[src/rtl/rcc_lsecss_mon.sv]
// ---------------------------------------------------------------------------
// rcc_lsecss_mon
//
// LSE clock security monitor. The raw LSE oscillator output is sampled as
// plain data on the always-running reference clock. The gap between
// successive LSE rising edges is measured in reference cycles. If the gap
// reaches TIMEOUT, the LSE is declared failed. The failure is a sticky level
// that only a reset clears.
//
// Ports:
//   clk          reference clock, the only clock of the block
//   rst_n        synchronous active-low reset (backup-domain reset)
//   lse_clk      raw LSE oscillator output, asynchronous, treated as data
//   lseon        LSE enable from the backup-domain register block
//   lsecsson     CSS enable from the backup-domain register block
//   lse_rdy      LSE ready from the oscillator
//   lsecss_fail  sticky failure level (high while in FAIL)
//   lsecss_int   one-cycle pulse in the first FAIL cycle
//   css_active   high while the monitor is actively checking edge gaps
// ---------------------------------------------------------------------------
module rcc_lsecss_mon #(
    parameter int CNT_W     = 8,
    parameter int TIMEOUT   = 200,
    parameter int ARM_EDGES = 4
) (
    input  logic clk,
    input  logic rst_n,
    input  logic lse_clk,
    input  logic lseon,
    input  logic lsecsson,
    input  logic lse_rdy,
    output logic lsecss_fail,
    output logic lsecss_int,
    output logic css_active
);

    localparam int EC_W = $clog2(ARM_EDGES + 1);

    localparam logic [CNT_W-1:0] GAP_LAST = CNT_W'(TIMEOUT - 1);
    localparam logic [CNT_W-1:0] GAP_MAX  = {CNT_W{1'b1}};
    localparam logic [EC_W-1:0]  EC_LAST  = EC_W'(ARM_EDGES - 1);
    localparam logic [EC_W-1:0]  EC_FULL  = EC_W'(ARM_EDGES);

    typedef enum logic [2:0] {
        ST_IDLE     = 3'd0,
        ST_WAIT_RDY = 3'd1,
        ST_ARM      = 3'd2,
        ST_MONITOR  = 3'd3,
        ST_FAIL     = 3'd4
    } state_t;

    // -----------------------------------------------------------------------
    // Control synchronizers: bit 0 = lseon, bit 1 = lsecsson, bit 2 = lse_rdy
    // -----------------------------------------------------------------------
    logic [2:0] ctl_in;
    logic [2:0] ctl_sync;

    assign ctl_in = {lse_rdy, lsecsson, lseon};

    generate
        for (genvar gi = 0; gi < 3; gi++) begin : g_ctl_sync
            logic meta_reg;
            logic sync_reg;

            always_ff @(posedge clk) begin
                if (!rst_n) begin
                    meta_reg <= 1'b0;
                    sync_reg <= 1'b0;
                end else begin
                    meta_reg <= ctl_in[gi];
                    sync_reg <= meta_reg;
                end
            end

            assign ctl_sync[gi] = sync_reg;
        end
    endgenerate

    logic lseon_s;
    logic lsecsson_s;
    logic lse_rdy_s;

    assign lseon_s    = ctl_sync[0];
    assign lsecsson_s = ctl_sync[1];
    assign lse_rdy_s  = ctl_sync[2];

    // -----------------------------------------------------------------------
    // LSE synchronizer plus a third flop for rising-edge detection
    // -----------------------------------------------------------------------
    logic lse_meta_reg;
    logic lse_sync_reg;
    logic lse_prev_reg;
    logic lse_edge;

    always_ff @(posedge clk) begin
        if (!rst_n) begin
            lse_meta_reg <= 1'b0;
            lse_sync_reg <= 1'b0;
            lse_prev_reg <= 1'b0;
        end else begin
            lse_meta_reg <= lse_clk;
            lse_sync_reg <= lse_meta_reg;
            lse_prev_reg <= lse_sync_reg;
        end
    end

    assign lse_edge = lse_sync_reg & ~lse_prev_reg;

    // -----------------------------------------------------------------------
    // State and counters
    // -----------------------------------------------------------------------
    state_t            state_reg;
    state_t            state_next;
    logic [CNT_W-1:0]  gap_reg;
    logic [CNT_W-1:0]  gap_next;
    logic [EC_W-1:0]   edge_cnt_reg;
    logic [EC_W-1:0]   edge_cnt_next;
    logic              int_done_reg;

    logic enabled;
    logic gap_expire;
    logic arm_done;
    logic counting;

    assign enabled  = lseon_s & lsecsson_s;
    assign counting = (state_reg == ST_ARM) || (state_reg == ST_MONITOR);

    // The last permitted cycle of the gap window. An edge arriving in this
    // very cycle still rescues the oscillator, so the edge has priority.
    assign gap_expire = (gap_reg == GAP_LAST) && !lse_edge;

    // The edge that brings the edge count up to ARM_EDGES completes arming.
    assign arm_done = lse_edge && (edge_cnt_reg == EC_LAST);

    // State register
    always_ff @(posedge clk) begin
        if (!rst_n) begin
            state_reg    <= ST_IDLE;
            gap_reg      <= '0;
            edge_cnt_reg <= '0;
            int_done_reg <= 1'b0;
        end else begin
            state_reg    <= state_next;
            gap_reg      <= gap_next;
            edge_cnt_reg <= edge_cnt_next;
            // Remembers that the first FAIL cycle has already been seen,
            // so the interrupt pulse lasts exactly one cycle.
            int_done_reg <= (state_reg == ST_FAIL);
        end
    end

    // Next-state logic. Losing the enables takes priority over a timeout,
    // so a deliberate LSE shutdown is never reported as a failure.
    always_comb begin
        state_next = state_reg;
        case (state_reg)
            ST_IDLE: begin
                if (enabled) state_next = ST_WAIT_RDY;
            end
            ST_WAIT_RDY: begin
                if (!enabled)      state_next = ST_IDLE;
                else if (lse_rdy_s) state_next = ST_ARM;
            end
            ST_ARM: begin
                if (!enabled)        state_next = ST_IDLE;
                else if (arm_done)   state_next = ST_MONITOR;
                else if (gap_expire) state_next = ST_FAIL;
            end
            ST_MONITOR: begin
                if (!enabled)        state_next = ST_IDLE;
                else if (gap_expire) state_next = ST_FAIL;
            end
            ST_FAIL: begin
                state_next = ST_FAIL;
            end
            default: begin
                state_next = ST_IDLE;
            end
        endcase
    end

    // Counter datapath. The gap counter only runs while arming or monitoring
    // and saturates rather than wrapping. The edge count is only advanced
    // during arming and is held (saturated) in MONITOR.
    always_comb begin
        gap_next      = '0;
        edge_cnt_next = '0;
        if (counting) begin
            if (lse_edge)
                gap_next = '0;
            else if (gap_reg == GAP_MAX)
                gap_next = gap_reg;
            else
                gap_next = gap_reg + CNT_W'(1);

            edge_cnt_next = edge_cnt_reg;
            if ((state_reg == ST_ARM) && lse_edge && (edge_cnt_reg != EC_FULL))
                edge_cnt_next = edge_cnt_reg + EC_W'(1);
        end
    end

    // Output decode, from registered state only
    always_comb begin
        css_active  = (state_reg == ST_MONITOR);
        lsecss_fail = (state_reg == ST_FAIL);
        lsecss_int  = (state_reg == ST_FAIL) && !int_done_reg;
    end

endmodule

[config.mk]
export PLATFORM = ihp-sg13g2
export DESIGN_NAME = rcc_lsecss_mon
export DESIGN_NICKNAME = d
export VERILOG_FILES = /design/src/rtl/rcc_lsecss_mon.sv
export SDC_FILE = /design/constraint.sdc
export NUM_CORES = 1
export LEC_CHECK = 0
export ABC_AREA = 1
export BUFFER_PORTS_ARGS = -buffer_cell sg13g2_buf_4
export CAP_MARGIN = 20
export CORE_AREA = 18 18 81 84
export CTS_BUF_LIST = sg13g2_buf_8
export CTS_CLUSTER_SIZE = 6
export DETAILED_ROUTE_END_ITERATION = 8
export DIE_AREA = 0 0 99 102
export GPL_TIMING_DRIVEN = 1
export PLACE_DENSITY = 0.81
export SYNTH_ARGS = -nofsm -noshare
export SYNTH_HDL_FRONTEND = slang
export SYNTH_SLANG_ARGS = --single-unit
[constraint.sdc]
create_clock -name clk -period 1.2 [get_ports clk]
set_clock_uncertainty 0.2 [all_clocks]
set_input_delay 0.18 -clock clk [delete_from_list [all_inputs] [get_ports clk]]
set_output_delay 0.18 -clock clk [all_outputs]
set_load 0.02 [all_outputs]
==> flow_summary.toml, run 1 <==
[yosys]
ys_seq_area_share_pct = 56.2
synth.avg_cell_area_sq_um = 15.1
ys_warn_count = 1
yosysTopAreaCell = "dfrbpq_1"
synth_comb_area_leader = "simple AND/OR/NAND/NOR gates"
ys_types = 19
muxShareOfSynthArea_pct = 0
synth_xor_area_share_pct = 2.08
synthCells = 139
synth_compound_area_share_pct = 6.50
synthSimpleGateAreaFrac_pct = 27.3
ys_ff_latch = 24
netlist_top_cells_area = "dfrbpq_1 56%, nand2_1 8.3%, nor2_1 6.6%"
syn_area_sq_um = 2090
yosys.area.top_type_share_pct = 56.2

[worst_setup_path]
critPathKind = "flip-flop to output pin"
cp.arrival_ps = 820
critical_path_required_ps = 820
critPathLaunchType = "flip-flop"
cp_max_fo = 5
end_kind = "output pin"

[cells_and_area]
diodes = 0
largest_register_ffs = 8
final_cells = 182
drive_above_1_share_pct = 10.4
final_area_sq_um = 2590
areaGrowthSynthToFinish_pct = 23.6
fin_nets = 190

[detailed_routing]
ant_nets = 0
drtPass1Iterations = 4
wire_per_inst_um = 15.6
routed-via-count = 893
drt-metal2-wl_um = 1740
drcViolationCount = 0
wl_metal3_um = 1040
top_layer = "Metal4"
via_per_inst = 4.91
drt_iter0_markers = 35
wirelength_um = 2840
wl_metal4_um = 59

[place]
placedInstanceArea_sq_um = 2380
dp_cells = 172
hpwl_um = 2180
gp_congestion = 0.478
port_buffers = 8

[cts]
cts_tree = "done"
cts_setup_buffers = 0
numCtsBuffers = 5
clk_path_buf_depth = 2
cts.htree.levels = 2
cts_root_buf = "buf_8"
clock_latency_ps = 140
path_clk_slew_ps = 30
cts_sinks = 24

[pwr]
p_per_area_nw_per_um2 = 661
power.leakage_nw = 104
peakVddDrop_uv = 4540

[die]
io-pin-count = 9
fp-row-count = 17
dieArea_sq_um = 10100
nWellTaps = 0
die_w_um = 99
dieHeight_um = 102
start_util_pct = 52.2
core_area_sq_um = 4010

[sta]
fin_crit_sh_pct = 100
finalSetupViolCount = 0
hold_violations = 0
fmax_mhz = 834
period_needed_ps = 1200
rsz0062_at_grt = "yes"
slew_violations = 0
max-slew-margin-rel_pct = 90.4
hold_ws_ps = 57.9
worst_pin_slew_ps = 241
drv_fanout = 0

[global_route]
grt_antenna_before_repair = 0
grt_max_degree = 7
grt_pass1_vias = 906
grt_pass1_wl_um = 5020
track_usage_pct = 4.54
grt-ovfl-total = 0

[outcome]
status = "finished, final reports clean"

[job]
maxCapViolCount = 0

[hold_path]
hp-class = "flip-flop to flip-flop"
-- stage by stage --
step                      setup WS [ps]  setup TNS, ps  util (%)  power (W)
after global placement              105              0      59.4    0.00121
after global routing              -64.5           -440      64.5    0.00177
after floorplan                    75.3              0         -    0.00119
after CTS                         0.644              0      64.4    0.00172
final                             0.561              0      64.5    0.00171
after detailed placement           58.5              0      59.4    0.00121
-- routing by layer --
metal | GRT usage [%] | up-vias
Metal1 | - | 509
Metal4 | 0 | 0
Metal2 | 12.1 | 368
Metal3 | 6.61 | 16
Metal5 | 0 | -
-- layout make-up --
class | count | area, sq um
fill | 197 | 1420
sequential | 24 | 1180
multi-input combinational | 87 | 755
timing repair buffer | 16 | 220
tie | 24 | 174
inverter | 26 | 143
clock buffer | 5 | 118
-- kinds of logic after synthesis --
| kind of cell | Yosys count |
|---|---|
| buf+inv | 27 |
| compound gates | 15 |
| other cells | 1 |
| flops | 24 |
| xor+xnor | 3 |
| simple gates | 69 |
-- worst paths after layout --
path / end / slack, ps / startpoint / cells after the start
max reg2reg: gap_reg[6] / 70 / gap_reg[0] / 5
max: lsecss_int / 0.6 / state_reg[0] / 4
min reg2reg: lse_sync_reg / 60 / lse_meta_reg / 2
min: lse_sync_reg / 60 / lse_meta_reg / 2
-- power breakdown --
part	internal, W	total (W)	switching [W]
clock network	0.000307	0.000492	0.000185
logic	0.0000437	0.0000953	0.0000516
registers	0.00111	0.00112	0.00000980
-- cells in the mapped netlist --
master	count
nand2b_2	1
dfrbpq_1	24
nor3_1	8
nor2b_1	5
o21ai_1	3
inv_2	1
a21oi_1	12
nor2_2	1
nor2b_2	1
or2_1	1
nor4_2	1
xnor2_1	3
nor2_1	19
buf_4	1
nand2b_1	3
nand3_1	5
nand2_1	24
tiehi	1
inv_1	25
-- cells in the final DEF, fill, tap and decap left out --
cell | Yosys | layout
a21oi_1 | 12 | 12
buf_1 | 0 | 3
buf_4 | 1 | 8
buf_8 | 0 | 5
dfrbpq_1 | 24 | 24
dlygate4sd3_1 | 0 | 5
inv_1 | 25 | 25
inv_2 | 1 | 1
nand2_1 | 24 | 24
nand2b_1 | 3 | 3
nand2b_2 | 1 | 1
nand3_1 | 5 | 5
nor2_1 | 19 | 18
nor2_2 | 1 | 2
nor2b_1 | 5 | 5
nor2b_2 | 1 | 1
nor3_1 | 8 | 8
nor4_2 | 1 | 1
o21ai_1 | 3 | 3
or2_1 | 1 | 1
tiehi | 1 | 24
xnor2_1 | 3 | 3
-- worst max-delay path, cell delays in order, from the launching register on --
cell,delay (ps)
dfrbpq_1,210
nor3_1,180
inv_1,100
nor2_1,70
buf_4,110
-- repair_timing --
item / CTS / global route
setup endpoints to repair: 0 / 14
hold endpoints to repair: 4 / 0
hold buffers: 5 / 0
resized for setup: 0 / 1
(Power assumes the default switching activity.)
==> run 2: changes to the inputs <==
==> constraint.sdc (replaced) <==
create_clock -name clk -period 1.3 [get_ports clk]
set_clock_uncertainty 0.2 [all_clocks]
set_input_delay 0.195 -clock clk [delete_from_list [all_inputs] [get_ports clk]]
set_output_delay 0.195 -clock clk [all_outputs]
set_load 0.02 [all_outputs]
==> run 2 against run 1 <==
Register-to-register slack gained 20 ps. Clock-buffer cell count is the same. Design area grew 0.21%. Sequential share of layout area shrank 0.095 points. Worst setup slack gained 60 ps. Combinational power shrank 11%. Flip-flop and latch count is the same. Highest routed layer unchanged.
==> flow_summary.toml, run 2 (synthesis gave the netlist of run 1 again) <==
[outcome]
status = "finished, final reports clean"

[global_route]
grt_pass1_wl_um = 4980
grt-ovfl-total = 0
grt_antenna_before_repair = 0
grt_pass1_vias = 885
grt_max_degree = 9
track_usage_pct = 4.69

[sta]
drv_fanout = 0
finalSetupViolCount = 0
rsz0062_at_grt = "no"
fin_setup_tns_ps = 0
hold_ws_ps = 7.74
hold_violations = 0
fin_crit_sh_pct = 95.4
period_needed_ps = 1240
max-slew-margin-rel_pct = 91.6
fmax_mhz = 807
worst_pin_slew_ps = 210
slew_violations = 0

[cells_and_area]
diodes = 0
fin_nets = 192
layout_commonest_cell = "inv_1"
final_util_pct = 64.6
drive_above_1_share_pct = 10.3
areaGrowthSynthToFinish_pct = 23.9
final_cells = 184
most-common-layout-cells = "25 x inv_1, 24 x dfrbpq_1, 24 x tiehi"
largest_register_ffs = 8

[die]
die_w_um = 99
dieArea_sq_um = 10100
dieHeight_um = 102
start_util_pct = 52.2
nWellTaps = 0
fp-row-count = 17
core_area_sq_um = 4010
io-pin-count = 9

[detailed_routing]
drcViolationCount = 0
drtPass1Iterations = 4
wirelength_um = 2920
via_per_inst = 4.78
drt_iter0_markers = 91
routed-via-count = 880
wire_per_inst_um = 15.9
ant_nets = 0

[worst_setup_path]
critPathLaunchType = "input port"
slowest_delay_ps = 370
critPathKind = "input port to flip-flop"
crit_top_cell = "dlygate4sd3_1"
cp_slowest_cell = "dlygate4sd3_1"
cp.arrival_ps = 1070
worstPathCellList = "dlygate4sd3_1 > buf_4 > nand2_1 > dlygate4sd3_1 > inv_1"
critPathBufInv = 4
cp_max_fo = 1
critical_path_required_ps = 1130
end_kind = "flip-flop"
crit_family = "buffers and inverters"

[cts]
cts_sinks = 24
cts_root_buf = "buf_8"
cts.htree.levels = 2
clk_path_buf_depth = 2
path_clk_slew_ps = 30
numCtsBuffers = 5
cts_tree = "done"
clock_latency_ps = 140

[pwr]
p_per_area_nw_per_um2 = 606
finalPower_w = 0.00157
peakVddDrop_uv = 4200
power.leakage_nw = 101

[place]
hpwl_um = 2270
gp_congestion = 0.472
port_buffers = 8
dp_cells = 170

[hold_path]
hp-class = "input port to flip-flop"

[job]
maxCapViolCount = 0
[run 2: cell types whose count changed in the layout (fill, tap and decap cells not counted)]
cell	delta
buf_1	+3
dlygate4sd3_1	-1
nand2_1	-1
nand2_2	+1
nor2_1	+1
nor2_2	-1
[run 2: layout make-up]
class | count | area, sq um
fill | 213 | 1420
sequential | 24 | 1180
multi-input combinational | 87 | 755
timing repair buffer | 18 | 225
tie | 24 | 174
inverter | 26 | 143
clock buffer | 5 | 118
[run 2: final timing paths]
| kind | slack [ps] | startpoint | cells after the start | endpoint |
|---|---|---|---|---|
| worst min register to register | 50 | g_ctl_sync[0].meta_reg | 2 | g_ctl_sync[0].sync_reg |
| worst min-delay path | 8 | lseon | 3 | g_ctl_sync[0].meta_reg |
| worst max register to register | 90 | gap_reg[0] | 6 | gap_reg[4] |
| worst max-delay path | 60 | lse_clk | 5 | lse_meta_reg |
[run 2: layer usage]
layer | part of all wire, % | global-route usage [%] | routed length, um
Metal2 | 62 | 13.5 | 1810
Metal3 | 34 | 6.06 | 1000
Metal4 | 3.6 | 0 | 105
Metal5 | 0 | 0 | 0
[run 2: what timing repair did]
action,4_1_cts,5_1_grt
hold buffers,4,0
endpoints found under the hold margin,3,0
endpoints found under the setup margin,0,7
resized for setup,0,1
setup buffers,0,5
[run 2: power by group]
group,switching [W],internal (W),total (W)
combinational,0.0000462,0.0000387,0.0000849
sequential,0.00000908,0.00103,0.00104
clock,0.000167,0.000283,0.000450
[run 2: through the flow]
step	worst slack, ps	area, sq um
after floorplan	160	2260
after global placement	184	2370
after detailed placement	67.6	2370
after CTS	55.8	2550
after global routing	4.24	2590
final	60.1	2590
[run 2: worst min-delay path, delay by kind of cell]
family | cells | cell delay, ps
buffers and inverters | 2 | 90
AND/OR/NAND/NOR | 1 | 30
==> run 3: changes to the inputs <==
--- a/config.mk
+++ b/config.mk
@@ -8,13 +8,14 @@
 export ABC_AREA = 1
 export BUFFER_PORTS_ARGS = -buffer_cell sg13g2_buf_4
 export CAP_MARGIN = 20
-export CORE_AREA = 18 18 81 84
+export CELL_PAD_IN_SITES_DETAIL_PLACEMENT = 1
+export CELL_PAD_IN_SITES_GLOBAL_PLACEMENT = 2
+export CORE_UTILIZATION = 39
 export CTS_BUF_LIST = sg13g2_buf_8
 export CTS_CLUSTER_SIZE = 6
 export DETAILED_ROUTE_END_ITERATION = 8
-export DIE_AREA = 0 0 99 102
 export GPL_TIMING_DRIVEN = 1
-export PLACE_DENSITY = 0.81
+export PLACE_DENSITY = 0.87
 export SYNTH_ARGS = -nofsm -noshare
 export SYNTH_HDL_FRONTEND = slang
 export SYNTH_SLANG_ARGS = --single-unit
==> run 3 against run 2 <==
Critical path depth unchanged. Combinational power increased by 4.0%. Design area decreased by 0.63%. Via count decreased by 2.5%. Maximum frequency decreased by 0.67%. Sequential share of layout area increased by 0.29 points. Worst hold slack improved by 46 ps. First-iteration DRC count decreased by 70%. Register-to-register slack improved by 70 ps. Critical path type unchanged. Highest routed layer unchanged.
==> flow_summary.toml, run 3 (synthesis gave the netlist of run 1 again) <==
[outcome]
status = "finished, final reports clean"

[cells_and_area]
final_cells = 181
drive_above_1_share_pct = 9.94
layout_commonest_cell = "inv_1"
diodes = 0
areaGrowthSynthToFinish_pct = 23.1
most-common-layout-cells = "25 x inv_1, 24 x nand2_1, 24 x dfrbpq_1, 24 x tiehi, 19 x nor2_1"
largest_register_ffs = 8
fin_nets = 189
final_area_sq_um = 2570

[die]
dieArea_sq_um = 11700
dieHeight_um = 108
start_util_pct = 39.9
core_area_sq_um = 5240
fp-row-count = 19
die_w_um = 108
nWellTaps = 0
io-pin-count = 9

[cts]
cts.htree.levels = 2
numCtsBuffers = 5
cts.repair.resized = 0
cts_setup_buffers = 0
clock_latency_ps = 140
cts_root_buf = "buf_8"
path_clk_slew_ps = 30
cts_tree = "done"
clk_path_buf_depth = 2
cts_sinks = 24

[detailed_routing]
routed-via-count = 858
wirelength_um = 3080
drt_iter0_markers = 27
via_per_inst = 4.74
wire_per_inst_um = 17.0
drcViolationCount = 0
ant_nets = 0
drtPass1Iterations = 4

[place]
placedInstanceArea_sq_um = 2380
gp_congestion = 0.470
dp_cells = 171
port_buffers = 8
hpwl_um = 2400

[pwr]
p_int_w = 0.00135
pwr-share-seq_pct = 65.2
power.leakage_nw = 158
clockPowerShare_pct = 29.3
p_per_area_nw_per_um2 = 617
power_switching_w = 0.000238
swShare_pct = 15.0
combPwrFrac_pct = 5.6
finalPower_w = 0.00159
peakVddDrop_uv = 5580

[hold_path]
hp-class = "flip-flop to flip-flop"

[sta]
period_needed_ps = 1250
hold_violations = 0
max-slew-margin-rel_pct = 91.2
slew_violations = 0
fmax_mhz = 801
finalSetupViolCount = 0
worst_pin_slew_ps = 221
fin_crit_sh_pct = 96.0
drv_fanout = 0
rsz0062_at_grt = "yes"
hold_ws_ps = 54.0

[worst_setup_path]
critPathKind = "input port to flip-flop"
critical_path_required_ps = 1130
critPathLaunchType = "input port"
cp.arrival_ps = 1080
cp_max_fo = 1
end_kind = "flip-flop"

[job]
maxCapViolCount = 0

[global_route]
grt_max_degree = 9
grt_pass1_wl_um = 5270
grt_antenna_before_repair = 0
grt_pass1_vias = 922
grt-ovfl-total = 0
track_usage_pct = 4.14
run 3: cell count changes in the layout (fill, tap and decap cells not counted):
cell           change
nand2_1            +1
nand2_2            -1
buf_1              -4
dlygate4sd3_1      +1
run 3: layout make-up:
class                      instances  area, sq um
timing repair buffer              15          212
inverter                          26          143
clock buffer                       5          118
tie                               24          174
multi-input combinational         87          751
sequential                        24         1180
fill                             384         2670
run 3: power groups by stage:
stage	clock (W)	sequential [W]	combinational, W
2_1_floorplan	0	0.00104	0.0000579
3_3_place_gp	0	0.00104	0.0000764
3_5_place_dp	0	0.00104	0.0000784
4_1_cts	0.000481	0.00103	0.0000880
5_1_grt	0.000506	0.00104	0.000101
6_report	0.000464	0.00103	0.0000883
run 3: final timing paths:
check	slack (ps)	startpoint	depth (start not counted)	endpoint
max	50	lse_clk	5	lse_meta_reg
min	50	lse_meta_reg	2	lse_sync_reg
max reg2reg	160	state_reg[2]	6	state_reg[0]
min reg2reg	50	lse_meta_reg	2	lse_sync_reg
run 3: timing repair:
item / 4_1_cts / 5_1_grt
endpoints found under the hold margin: 4 / 0
endpoints found under the setup margin: 0 / 1
hold buffers: 5 / 0
run 3: worst max-delay path: stages:
cell and delay (ps):
dlygate4sd3_1 350, buf_4 80, nand2_1 40, dlygate4sd3_1 380, inv_1 30
run 3: routing by layer:
metal	routed length [um]	global-route usage (%)	vias up
Metal4	56	0	0
Metal3	1220	6.11	8
Metal5	0	0	-
Metal2	1800	11.1	341
Metal1	-	-	509
run 3: through the flow:
step,utilization (%),TNS (ps),worst slack (ps)
2_1_floorplan,-,0,160
3_3_place_gp,45.3,0,166
3_5_place_dp,45.3,0,147
4_1_cts,49.1,0,67.0
5_1_grt,49.1,-3.61,-3.61
6_report,49.1,0,51.8
